<file path="config.mk">
export PLATFORM = asap7
export DESIGN_NAME = ram8_tester
export DESIGN_NICKNAME = d
export VERILOG_FILES = /design/src/rtl/ram8_tester.sv
export SDC_FILE = /design/constraint.sdc
export NUM_CORES = 1
export LEC_CHECK = 0
export ABC_AREA = 1
export BUFFER_PORTS_ARGS = -buffer_cell BUFx4_ASAP7_75t_R
export CORE_ASPECT_RATIO = 0.6
export CORE_MARGIN = 1.5
export CORE_UTILIZATION = 50
export CORNER = BC
export DETAILED_ROUTE_END_ITERATION = 10
export HOLD_SLACK_MARGIN = 10.0
export PLACE_DENSITY = 0.76
export SLEW_MARGIN = 20
export SYNTH_ARGS = -nofsm -noshare
export SYNTH_HDL_FRONTEND = slang
export SYNTH_SLANG_ARGS = --single-unit
export TNS_END_PERCENT = 1
</file>
<file path="constraint.sdc">
# times in ps, capacitances in fF
create_clock -name clk -period 350 [get_ports clk]
set_input_delay 70 -clock clk [delete_from_list [all_inputs] [get_ports clk]]
set_output_delay 70 -clock clk [all_outputs]
set_load 10 [all_outputs]
</file>
<file path="src/rtl/ram8_tester.sv">
// Built-in self-test sequencer for an 8-word x 16-bit RAM: writes seed+k to every address,
// reads each word back, and reports pass, first failing address and mismatch count.
module ram8_tester (
  input  logic        clk,
  input  logic        rst,
  input  logic        start,
  input  logic [15:0] seed,
  input  logic [15:0] mem_out,
  output logic [15:0] mem_in,
  output logic [2:0]  mem_add,
  output logic        mem_load,
  output logic        busy,
  output logic        done,
  output logic        pass,
  output logic [2:0]  fail_add,
  output logic [3:0]  err_count
);

  typedef enum logic [1:0] {StIdle, StWrite, StRead, StDone} state_e;

  state_e      r_state;
  state_e      w_state_next;
  logic [2:0]  r_k;
  logic [2:0]  w_k_next;
  logic [15:0] r_seed;
  logic        r_pass;
  logic [2:0]  r_fail_add;
  logic [3:0]  r_err_count;
  logic [15:0] w_expect;
  logic        w_accept;
  logic        w_mismatch;

  assign w_expect   = r_seed + {13'd0, r_k};
  assign w_accept   = (r_state == StIdle) && start;
  assign w_mismatch = (r_state == StRead) && (mem_out != w_expect);

  always_comb begin
    w_state_next = r_state;
    w_k_next     = r_k;
    mem_in       = 16'd0;
    mem_add      = 3'd0;
    mem_load     = 1'b0;
    busy         = 1'b0;
    done         = 1'b0;
    unique case (r_state)
      StIdle: begin
        if (start) begin
          w_state_next = StWrite;
          w_k_next     = 3'd0;
        end
      end
      StWrite: begin
        busy     = 1'b1;
        mem_load = 1'b1;
        mem_add  = r_k;
        mem_in   = w_expect;
        w_k_next = r_k + 3'd1;
        if (r_k == 3'd7) w_state_next = StRead;
      end
      StRead: begin
        busy     = 1'b1;
        mem_add  = r_k;
        w_k_next = r_k + 3'd1;
        if (r_k == 3'd7) w_state_next = StDone;
      end
      StDone: begin
        done         = 1'b1;
        w_state_next = StIdle;
      end
      default: w_state_next = StIdle;
    endcase
  end

  always_ff @(posedge clk or posedge rst) begin
    if (rst) begin
      r_state     <= StIdle;
      r_k         <= 3'd0;
      r_seed      <= 16'd0;
      r_pass      <= 1'b0;
      r_fail_add  <= 3'd0;
      r_err_count <= 4'd0;
    end else begin
      r_state <= w_state_next;
      r_k     <= w_k_next;
      if (w_accept) begin
        r_seed      <= seed;
        r_pass      <= 1'b0;
        r_fail_add  <= 3'd0;
        r_err_count <= 4'd0;
      end else if (w_mismatch) begin
        r_err_count <= r_err_count + 4'd1;
        if (r_err_count == 4'd0) r_fail_add <= r_k;
      end
      // err_count already includes the k=7 comparison once DONE is reached
      if (r_state == StDone) r_pass <= (r_err_count == 4'd0);
    end
  end

  assign pass      = r_pass;
  assign fail_add  = r_fail_add;
  assign err_count = r_err_count;

endmodule

</file>
Word-level counts from Yosys, hierarchy flattened
Index checks and enable logic that the tools add are counted.
{ "word_totals": {"out_inout_bits": 30, "register_bits": 29, "inputBits": 35, "word_cells": 47} }
{ "classes": {"n_addsub": 3, "n_eq_ne": 8, "n_reduce_logical": 12, "n_mux": 18} }
{ "ops": {"columns": ["op", "n"], "rows": [
  ["adder 16 x 3 -> 16 bit", 1],
  ["2-to-1 mux 16 bit", 1],
  ["!= test 16 bit", 1],
  ["2-to-1 mux 3 bit", 5],
  ["2-to-1 mux 4 bit", 2],
  ["one-hot mux 2 bit (4 select lines)", 1],
  ["nonzero test 2 bit", 4],
  ["2-to-1 mux 2 bit", 3],
  ["one-hot mux 3 bit (2 select lines)", 1],
  ["2-to-1 mux 1 bit", 5],
  ["adder 4 x 1 -> 4 bit, second input constant", 1],
  ["equality test 2 bit, second input constant", 2],
  ["zero test 4 bit", 1],
  ["!= test 2 bit, second input constant", 2],
  ["AND reduction 2 bit", 2],
  ["adder 3 x 1 -> 3 bit, second input constant", 1],
  ["equality test 3 bit, second input constant", 1],
  ["AND reduction 3 bit", 1],
  ["equality test 2 x 1 -> 1 bit, second input constant", 1],
  ["logical AND 1 bit", 2],
  ["zero test 2 bit", 1],
  ["!= test 2 x 1 -> 1 bit, second input constant", 1],
  ["OR reduction 2 bit", 1]
]} }

Depth between registers and ports, before layout
Gate-level depths: netlist of run 1.
{ "depth": {"ltp_word": 5, "ltp_mapped": 17, "mapped_depth_nobuf": 16} }

Worst setup path after synthesis of run 1
No wires, ideal clock.
{ "synth_timing": {"path_kind": "flip-flop to flip-flop", "from": "register r_k[1]", "to": "register r_err_count[0], in the netlist err_count[0]", "t_arrival_ps": 320.4, "synth_period_minus_slack_ps": 326.6, "path_stages_with_launch": 16, "setup_slack_ps": 23.4, "setup_time_ps": 6.2, "required_ps": 343.8, "n_path_buf": 1, "path_cell_list": "DFFASRHQNx1 -> BUFx3 -> INVx1 -> FAx1 -> OAI21x1 -> NAND2x1 -> NOR2x1 -> NAND3x1 -> INVx1 -> OAI21x1 -> NAND2x1 -> NAND3x1 -> NOR3x1 -> AOI21x1 -> XOR2x1 -> NOR2x2"} }
{ "synth_via": {"elab_chain_len": 4} }
{ "synth_lines": {"columns": ["item", "line", "source"], "rows": [
  ["start: declaration", "23", "logic [2:0] r_k;"],
  ["start signal: assignment", "84", "r_k <= w_k_next;"],
  ["adder 16 x 3 -> 16 bit", "33", "assign w_expect = r_seed + {13'd0, r_k};"],
  ["!= test 16 bit", "35", "assign w_mismatch = (r_state == StRead) && (mem_out != w_expect);"],
  ["logical AND 1 bit", "35", null],
  ["nonzero test 2 bit (no line)", null, null],
  ["end signal: assignment", "91", "r_err_count <= r_err_count + 4'd1;"],
  ["end: declaration", "28", "logic [3:0] r_err_count;"]
]} }
No other way between the ends.
A chain may end at the register's enable or synchronous reset.

Final worst setup path of run 1
{ "layout_timing": {"from": "register r_seed[0]", "to": "output mem_in[14]"} }
{ "layout_via": {"elab_chain_len": 2} }
{ "layout_lines": {"columns": ["item", "line", "source"], "rows": [
  ["start: declaration", "25", "logic [15:0] r_seed;"],
  ["start signal: assignment", "78", "r_seed <= 16'd0;"],
  ["start signal: assignment", "86", "r_seed <= seed;"],
  ["adder 16 x 3 -> 16 bit", "33", null],
  ["2-to-1 mux 16 bit", "45", "unique case (r_state)"],
  ["end: declaration", "9", "output logic [15:0] mem_in,"]
]} }
No other way between the ends.

==> flow_metrics.tcl, run 1 <==
set metrics [dict create \
    status "finished, final reports clean" \
    path_max_fanout 6 \
    tightest_slew_ps 178 \
    hp-start "fail_add[2]" \
    setup_ws_ps 4.62 \
    fillers 485 \
    die-area_um2 153 \
    post-place-cells 498 \
    crit_chain "NOR2x2 > FAx1 > OAI21x1 > NAND2x1 > NOR2x2 > NAND3x1 > AND3x1 > BUFx4" \
    routabilityCongestion 0.570 \
    cts_inserted_buffers 5 \
    clk_pin_slew_ps 15 \
    holdWs_ps 39.1 \
    initial_utilization_pct 51.4 \
    cts_tree "built" \
    cp.required_ps 280 \
    cap_violations 0 \
    hpwlAfterDp_um 787 \
    end_kind "output pin" \
    fin_nets 498 \
    insertion_delay_ps 41 \
    ys_warn_count 1 \
    period_share_pct 98.7 \
    num_antenna_cells 0 \
    drtPass1Iterations 3 \
    cpLargestDelayFamily "simple AND/OR/NAND/NOR gates" \
    finalCriticalPeriod_ps 345 \
    max-vdd-ir-drop_uv 5240 \
    rsz0062_at_grt "yes" \
    dpl_cell_area_um2 51.8 \
    finalHoldViolCount 0 \
    wl_m4_um 122 \
    cellLeakagePower_nw 29.3 \
    grt_pass1_wl_mm 1.49 \
    ios 65 \
    cpPeakStageDelay_ps 49 \
    fin_cells 515 \
    postRouteAntennaNets 0 \
    cpMostUsedCell "NOR2x2" \
    clk_path_buf_depth 2 \
    portBuffers 64 \
    reg2reg_depth 14 \
    skew_ps 2.36 \
    fin_tns_setup_ps 0 \
    grt_usage_pct 7.61 \
    synthTopCellsByArea "DFFASRHQNx1, NOR2x1, NAND2x1" \
    crit_type "reg2out" \
    h-tree-depth 2 \
    grt-ovfl-total 0 \
    detailroute.wirelength.m3_um 378 \
    drtIter0Drc 46 \
    yosysTopAreaCell "DFFASRHQNx1" \
    synth_seq_cells 29 \
    setup_violations 0 \
    crit_arrival_ps 275 \
    crit_buf_inv 1 \
    holdPathStages 1 \
    wl_m2_um 394 \
    dp_slack_ps 10.4 \
    core_area_um2 84.2 \
    fmax_mhz 2900 \
    cts.sinks 29 \
    wl_um 918 \
    final_util_pct 63.7 \
    p_per_area_nw_per_um2 30700 \
    rows 26 \
    synth_cells 361 \
    cts-root-buf "BUFx4" \
    r2r_slack_ps 18 \
    crit_path_start_kind "register" \
    reg2reg_to "err_count[0]" \
    stdcell_area_um2 53.6 \
    critPathSlowestCell "DFFASRHQNx1" \
    post_drt_wl_per_cell_um 1.78 \
    worstReg2RegStart "r_seed[2]" \
    synth_cell_type_count 30 \
    grt_max_degree 32 \
    syn2layout_area_growth_pct 24.0 \
    maxSlewHeadroom_pct 44.3 \
    ys_seq_area_share_pct 25.4 \
    hp-class "reg2reg" \
    synth_area_um2 43.2 \
    via_count 3261 \
    avgViaCountPerCell 6.33 \
    drc 0 \
    maxSlewViolCount 0 \
    die_y_um 10.2 \
    die_x_um 15.0 \
    grt_pass1_vias 3034 \
    synth.top_cell.area_share_pct 25.4 \
    syn_avg_cell_area_um2 0.120 \
    p_total_mw 1.65 \
    drive_above_1_share_pct 27.4 \
    holdPathEnd "fail_add[2]" \
    cts_hold_buf 0 \
    crit_start "r_seed[0]" \
]
## where the power goes
part	switching [mW]	leakage (nW)	internal, mW
clock network	0.0477	0.647	0.0501
logic	0.781	25.5	0.488
registers	0.0811	3.23	0.198
total	0.910	29.3	0.736
## cells in the mapped netlist
cell / number
NAND3x1: 20
XNOR2x1: 1
BUFx2: 9
XOR2x2: 15
AOI21x1: 21
NOR2x1: 63
BUFx3: 5
NAND3x2: 1
XOR2x1: 3
NOR3x1: 8
INVx1: 62
TIEHIx1: 1
INVx2: 1
OA21x2: 2
NAND2x1: 39
AO22x1: 1
XNOR2x2: 1
BUFx6f: 3
AO32x1: 2
NOR2x2: 5
DFFASRHQNx1: 29
AND2x2: 5
OAI22x1: 1
AND4x1: 1
AND3x1: 12
AOI22x1: 1
NAND2x2: 3
FAx1: 1
OAI21x1: 24
AO21x1: 21
## layout by cell type, fill, tap and decap left out
| cell | count |
|---|---|
| XNOR2x1 | 1 |
| AO22x1 | 1 |
| OAI21x1 | 24 |
| FAx1 | 1 |
| BUFx4 | 69 |
| NOR2x1 | 61 |
| NOR3x1 | 8 |
| AOI21x1 | 21 |
| XNOR2x2 | 1 |
| INVx4 | 1 |
| NOR2x2 | 7 |
| AND3x1 | 12 |
| INVx2 | 2 |
| OAI22x1 | 1 |
| XOR2x2 | 15 |
| TIEHIx1 | 29 |
| OA21x2 | 2 |
| AND2x2 | 5 |
| NAND3x2 | 1 |
| AND4x1 | 1 |
| NAND2x2 | 3 |
| NAND3x1 | 20 |
| AO32x1 | 2 |
| BUFx8 | 1 |
| INVx3 | 1 |
| INVx1 | 61 |
| AOI22x1 | 1 |
| XOR2x1 | 3 |
| NAND2x1 | 39 |
| AO21x1 | 21 |
| DFFASRHQNx1 | 29 |
| BUFx3 | 19 |
## per-layer routing
metal,GRT usage [%],up-vias,part of all wire [%]
M2,19.8,1714,43
M3,13.3,227,41
M5,1.46,0,2.4
M6,0,0,0
M7,0,-,0
M1,-,1287,-
M4,2.42,33,13
## worst max-delay path by stage
stage	end	slack, ps	depth (start not counted)
6_report	mem_in[14]	5	8
3_5_place_dp	err_count[0]	10	14
2_1_floorplan	err_count[0]	23	15
3_3_place_gp	err_count[0]	17	12
5_1_grt	mem_in[14]	-6	8
4_1_cts	mem_in[14]	-0.9	8
## sequential cells by signal, summed over array words and instances (netlist names)
| name | cells |
|---|---|
| err_count | 4 |
| pass | 1 |
| r_k | 3 |
| r_seed | 16 |
| r_state | 2 |
| fail_add | 3 |
## cell families (layout without fill, tap and decap cells)
group                      count (synthesis)  in the layout  share of synthesized area, %
xor gates and xnor gates                  20             20                          7.56
DFF                                       29             29                          25.4
and+or+nand+nor                          157            157                          38.1
buffers and inverters                     80            154                          9.95
AOI/OAI and AO/OA                         73             73                          18.4
adders and majority gates                  1              1                         0.472
other                                      1             29                         0.101
## repair_timing
action	CTS	global route
pin swaps	0	3
endpoints found under the setup margin	6	8
endpoints found under the hold margin	0	0
gates resized for setup	1	2
setup buffers	3	6
## final cells by class
class | instances | area, um2 | share of cell area, %
multi-input combinational | 251 | 28.0 | 52.2
sequential | 29 | 11.0 | 20.5
timing repair buffer | 83 | 8.19 | 15.3
inverter | 63 | 2.78 | 5.20
tap | 52 | 1.52 | 2.83
tie | 29 | 1.27 | 2.37
clock buffer | 6 | 0.685 | 1.28
clock inverter | 2 | 0.160 | 0.299
Note: power is estimated with default switching activity, not from simulation.
==> run 2: changes to the inputs <==
==> constraint.sdc (replaced) <==
# times in ps, capacitances in fF
create_clock -name clk -period 350 [get_ports clk]
set_input_delay 35 -clock clk [delete_from_list [all_inputs] [get_ports clk]]
set_output_delay 35 -clock clk [all_outputs]
set_load 10 [all_outputs]
==> run 2 against run 1 <==
  * Highest routed layer unchanged
  * Largest cell class unchanged
  * Cell area fell by 1.1%
  * Setup slack improved by 16 ps
  * Critical path depth rose by 5
==> flow_metrics.tcl, run 2 (synthesized netlist as in run 1, its figures left out) <==
set metrics [dict create \
    switching_power_uw 895 \
    top_register "r_seed" \
    hp-class "in2reg" \
    cts_tree "built" \
    die_y_um 10.2 \
    grt_max_degree 33 \
    insertion_delay_ps 41 \
    clk_pin_slew_ps 14 \
    period_share_pct 94.0 \
    drtIter0Drc 63 \
    rows 26 \
    die-area_um2 153 \
    clk_path_buf_depth 2 \
    cellLeakagePower_nw 29.0 \
    layout_commonest_cell "BUFx4" \
    post_drt_wl_per_cell_um 1.77 \
    ios 65 \
    cts-root-buf "BUFx4" \
    end_kind "register" \
    drive_above_1_share_pct 25.8 \
    path_max_fanout 8 \
    initial_utilization_pct 51.4 \
    setup_violations 0 \
    setup_ws_ps 20.9 \
    dp_slack_ps 10.9 \
    maxSlewHeadroom_pct 44.1 \
    p_seq_share_pct 17.5 \
    top_layer_used "M5" \
    crit_arrival_ps 364 \
    power_frac_comb_pct 76.3 \
    skew_ps 2.71 \
    crit_path_start_kind "register" \
    drtPass1Iterations 4 \
    tightest_slew_ps 179 \
    status "finished, final reports clean" \
    grt_usage_pct 7.46 \
    power_frac_clock_pct 6.2 \
    largest_register_ffs 16 \
    internal_power_uw 711 \
    cp.required_ps 384 \
    die_x_um 15.0 \
    h-tree-depth 2 \
    avgViaCountPerCell 6.33 \
    layout_common_cells "BUFx4, NOR2x1, INVx1" \
    finalHoldViolCount 0 \
    postRouteAntennaNets 0 \
    grt_pass1_vias 2951 \
    grt-ovfl-total 0 \
    routabilityCongestion 0.571 \
    max-vdd-ir-drop_uv 5300 \
    maxSlewViolCount 0 \
    r2r_slack_ps 21 \
    wl_um 899 \
    fin_tns_setup_ps 0 \
    holdWs_ps 11.3 \
    fin_nets 493 \
    via_count 3221 \
    p_sw_share_pct 55.7 \
    detailroute.wirelength.m3_um 359 \
    num_antenna_cells 0 \
    grt_pass1_wl_mm 1.47 \
    cts.sinks 29 \
    cts_inserted_buffers 5 \
    crit_type "reg2reg" \
    syn2layout_area_growth_pct 22.7 \
    p_per_area_nw_per_um2 30300 \
    drc 0 \
    core_area_um2 84.2 \
    rsz0062_at_grt "no" \
    cap_violations 0 \
    wl_m4_um 114 \
    finalCriticalPeriod_ps 329 \
    wl_m2_um 399 \
    portBuffers 64 \
    fmax_mhz 3040 \
    hpwlAfterDp_um 771 \
]
[run 2: cell count changes in the layout (fill, tap and decap cells not counted), sizes merged]
| cell | before | now |
|---|---|---|
| INV | 65 | 64 |
| BUF | 89 | 84 |
[run 2: through the flow]
step           std cells  total power, mW  instance area [um2]  utilization, %
3_5_place_dp         498             1.51                 51.8            61.6
2_1_floorplan        389             1.30                 44.4               -
5_1_grt              509             1.66                 53.0            63.0
6_report             509             1.61                 53.0            63.0
3_3_place_gp         498             1.50                 51.8            61.6
4_1_cts              505             1.61                 52.6            62.6
[run 2: what timing repair did]
item                       CTS  global route
hold endpoints to repair     0             3
setup buffers                0             1
setup endpoints to repair    0             4
gates resized for setup      0             0
hold buffers                 0             3
[run 2: worst max-delay path, stage by stage (launching register included)]
cell and delay (ps):
DFFASRHQNx1 71, NAND2x2 26, NAND2x1 10, OAI21x1 41
XOR2x2 41, XNOR2x2 27, NAND2x1 11, NOR2x1 9
NAND2x1 10, NOR2x1 11, AOI21x1 10, BUFx6f 17
XOR2x1 21, NOR2x2 8
[run 2: cell type report]
class / count / area (um2)
fill: 481 / 31.1
multi-input combinational: 251 / 27.9
sequential: 29 / 11.0
timing repair buffer: 78 / 7.77
inverter: 63 / 2.77
tap: 52 / 1.52
tie: 29 / 1.27
clock buffer: 6 / 0.744
clock inverter: 1 / 0.0729
[run 2: layer usage]
| layer | vias up | global-route usage, % |
|---|---|---|
| M6 | 0 | 0 |
| M3 | 198 | 12.1 |
| M5 | 0 | 1.71 |
| M4 | 37 | 2.44 |
| M1 | 1278 | - |
| M7 | - | 0 |
| M2 | 1708 | 20.1 |
[run 2: final timing paths]
check / startpoint / endpoint / cells past startpoint
worst max-delay path: r_seed[2] / err_count[0] / 13
worst min-delay path: seed[15] / r_seed[15] / 2
worst max register to register: r_seed[2] / err_count[0] / 13
worst min register to register: fail_add[1] / fail_add[1] / 1
max in group asynchronous: rst / fail_add[0] / 2
min in group asynchronous: rst / err_count[3] / 2
[run 2: power by group through the flow]
stage | clock network (mW) | logic (mW) | registers [mW]
6_report | 0.0988 | 1.23 | 0.281
5_1_grt | 0.103 | 1.27 | 0.286
3_5_place_dp | 0 | 1.23 | 0.284
4_1_cts | 0.0989 | 1.23 | 0.281
2_1_floorplan | 0 | 1.06 | 0.246
3_3_place_gp | 0 | 1.22 | 0.282
==> run 3: changes to the inputs <==
ABC_AREA = 0   (was 1)
PLACE_DENSITY = 0.78   (was 0.76)
==> run 3 against run 2 <==
  * Sequential share of layout area grew 3.5 points
  * Total power grew 5.5%
  * Highest routed layer unchanged
  * Register-to-register slack is essentially flat
  * Setup slack lost 0.67 ps
==> flow_metrics.tcl, run 3 <==
set metrics [dict create \
    status "finished, final reports clean" \
    grt-ovfl-total 0 \
    cp.required_ps 377 \
    grt_pass1_vias 2572 \
    cts-root-buf "BUFx4" \
    use_m3_pct 11.9 \
    wl_m2_um 342 \
    ctsResizeCount 0 \
    cap_violations 0 \
    end_kind "register" \
    use_m4_pct 3.76 \
    reg2reg_depth 10 \
    p_total_mw 1.69 \
    maxSlewHeadroom_pct 42.9 \
    insertion_delay_ps 41 \
    cts_inserted_buffers 5 \
    die-area_um2 133 \
    reg2reg_to "err_count[3]" \
    fin_tns_setup_ps 0 \
    grt_pass1_wl_mm 1.31 \
    layout_common_cells "BUFx4, DFFASRHQNx1, TIEHIx1" \
    syn_avg_cell_area_um2 0.132 \
    finalHoldViolCount 0 \
    grt_max_degree 32 \
    max-vdd-ir-drop_uv 24500 \
    yosysMostFrequentCell "DFFASRHQNx1" \
    rsz0062_at_grt "no" \
    rows 23 \
    finalCriticalPeriod_ps 330 \
    core_area_um2 67.7 \
    initial_utilization_pct 52.8 \
    post-cts-setup-buffer-count 0 \
    setup_ws_ps 20.2 \
    detailroute.wirelength.m3_um 320 \
    synth_seq_cells 29 \
    drtPass1Iterations 3 \
    post_drt_wl_per_cell_um 2.03 \
    grt_usage_pct 7.74 \
    clk_path_buf_depth 2 \
    fin_nets 404 \
    p_per_area_nw_per_um2 37300 \
    crit_buf_inv 2 \
    synth_cell_type_count 41 \
    synth_area_um2 35.8 \
    cellLeakagePower_nw 27.1 \
    crit_path_start_kind "register" \
    hp-start "seed[2]" \
    holdPathStages 2 \
    synthTopCellsByArea "DFFASRHQNx1, OA21x2, XNOR2x2" \
    drtIter0Drc 51 \
    die_y_um 9.55 \
    holdWs_ps 12.7 \
    crit_chain "INVx1 > FAx1 > XOR2x2 > AND5x1 > AND4x1 > AND4x1 > AND5x1 > BUFx3 > OR3x1 > AND3x2" \
    synthTopCellsByCount "DFFASRHQNx1, INVx1, OA21x2" \
    cts_hold_buf 0 \
    synth_async_sr_flop_share_pct 100 \
    fin_cells 415 \
    tightest_slew_ps 183 \
    synthFlopType "DFFASRHQNx1" \
    skew_ps 2.41 \
    ys_seq_area_share_pct 30.7 \
    worstReg2RegStart "r_seed[1]" \
    holdPathEnd "r_seed[2]" \
    ys_warn_count 1 \
    wl_um 841 \
    num_antenna_cells 0 \
    cts_tree "built" \
    grt.busiest_layer "M2" \
    setup_violations 0 \
    dpl_cell_area_um2 44.5 \
    drc 0 \
    m2_usage_pct 19.9 \
    portBuffers 64 \
    r2r_slack_ps 20 \
    via_count 2918 \
    critPathSlowestCell "DFFASRHQNx1" \
    cts.sinks 29 \
    die_x_um 13.9 \
    largest_register_ffs 16 \
    cpPeakStageDelay_ps 51 \
    yosysTopAreaCell "DFFASRHQNx1" \
    drive_above_1_share_pct 48.8 \
    path_max_fanout 12 \
    clk_pin_slew_ps 15 \
    layout_commonest_cell "BUFx4" \
    post-place-cells 407 \
    synth_cells 271 \
    maxSlewViolCount 0 \
    fmax_mhz 3030 \
    hp-class "in2reg" \
    dp_slack_ps 27.2 \
    synth.top_cell.area_share_pct 30.7 \
    h-tree-depth 2 \
    period_share_pct 94.2 \
    avgViaCountPerCell 7.03 \
    postRouteAntennaNets 0 \
    cpLargestDelayFamily "simple AND/OR/NAND/NOR gates" \
    syn2layout_area_growth_pct 26.7 \
    crit_type "reg2reg" \
    final_util_pct 66.9 \
    crit_arrival_ps 356 \
    routabilityCongestion 0.570 \
    stdcell_area_um2 45.3 \
    ios 65 \
    wl_m4_um 138 \
    top_register "r_seed" \
    hpwlAfterDp_um 697 \
]
-- run 3: cell types whose count changed after synthesis, sizes merged, moves of 12 or more --
cell,delta
NAND3,-20
AOI21,-18
INV,-36
OR3,+18
AND2,+12
AO21,-17
NOR2,-55
OA21,+21
NAND2,-24
-- run 3: worst max-delay path by stage --
stage,start,slack [ps],endpoint,depth (start not counted)
finish,r_seed[1],20,err_count[3],10
CTS,r_seed[1],23,err_count[3],10
global route,r_seed[1],14,err_count[3],10
floorplan,r_seed[4],35,fail_add[0],12
detailed placement,r_seed[1],27,err_count[3],10
global placement,r_k[0],32,err_count[3],10
-- run 3: kinds of logic (layout without fill, tap and decap cells) --
kind of cell | after synthesis | count (layout) | share of synthesized area [%]
other cells | 1 | 29 | 0.122
xor+xnor | 23 | 23 | 10.3
buf+inv | 45 | 115 | 8.31
fa+ha+maj | 2 | 2 | 0.937
simple gates | 106 | 106 | 28.3
flops | 29 | 29 | 30.7
compound gates | 65 | 65 | 21.3
-- run 3: worst register-to-register path, delay by kind of cell, from the launching register on --
family	cells	stage delay [ps]
xor+xnor	1	31
fa+ha+maj	1	52
buf+inv	2	43
flops	1	51
simple gates	6	138
-- run 3: final cells by class --
| cell class | count | area [um2] |
|---|---|---|
| Sequential cell | 29 | 11.0 |
| Tie cell | 29 | 1.27 |
| Fill cell | 381 | 22.4 |
| Clock inverter | 2 | 0.160 |
| Tap cell | 46 | 1.34 |
| Clock buffer | 6 | 0.685 |
| Timing Repair Buffer | 80 | 7.93 |
| Multi-Input combinational cell | 196 | 21.8 |
| Inverter | 27 | 1.18 |
-- run 3: per-layer routing --
metal / share of wire (%) / vias to the layer above
M3: 38 / 252
M1: - / 1101
M2: 41 / 1528
M7: 0 / -
M6: 0 / 0
M5: 4.8 / 0
M4: 16 / 37
-- run 3: power breakdown --
group / total, mW / internal (mW) / switching (mW)
clock network: 0.0970 / 0.0501 / 0.0470
registers: 0.264 / 0.197 / 0.0663
logic: 1.33 / 0.592 / 0.740
total: 1.69 / 0.840 / 0.853
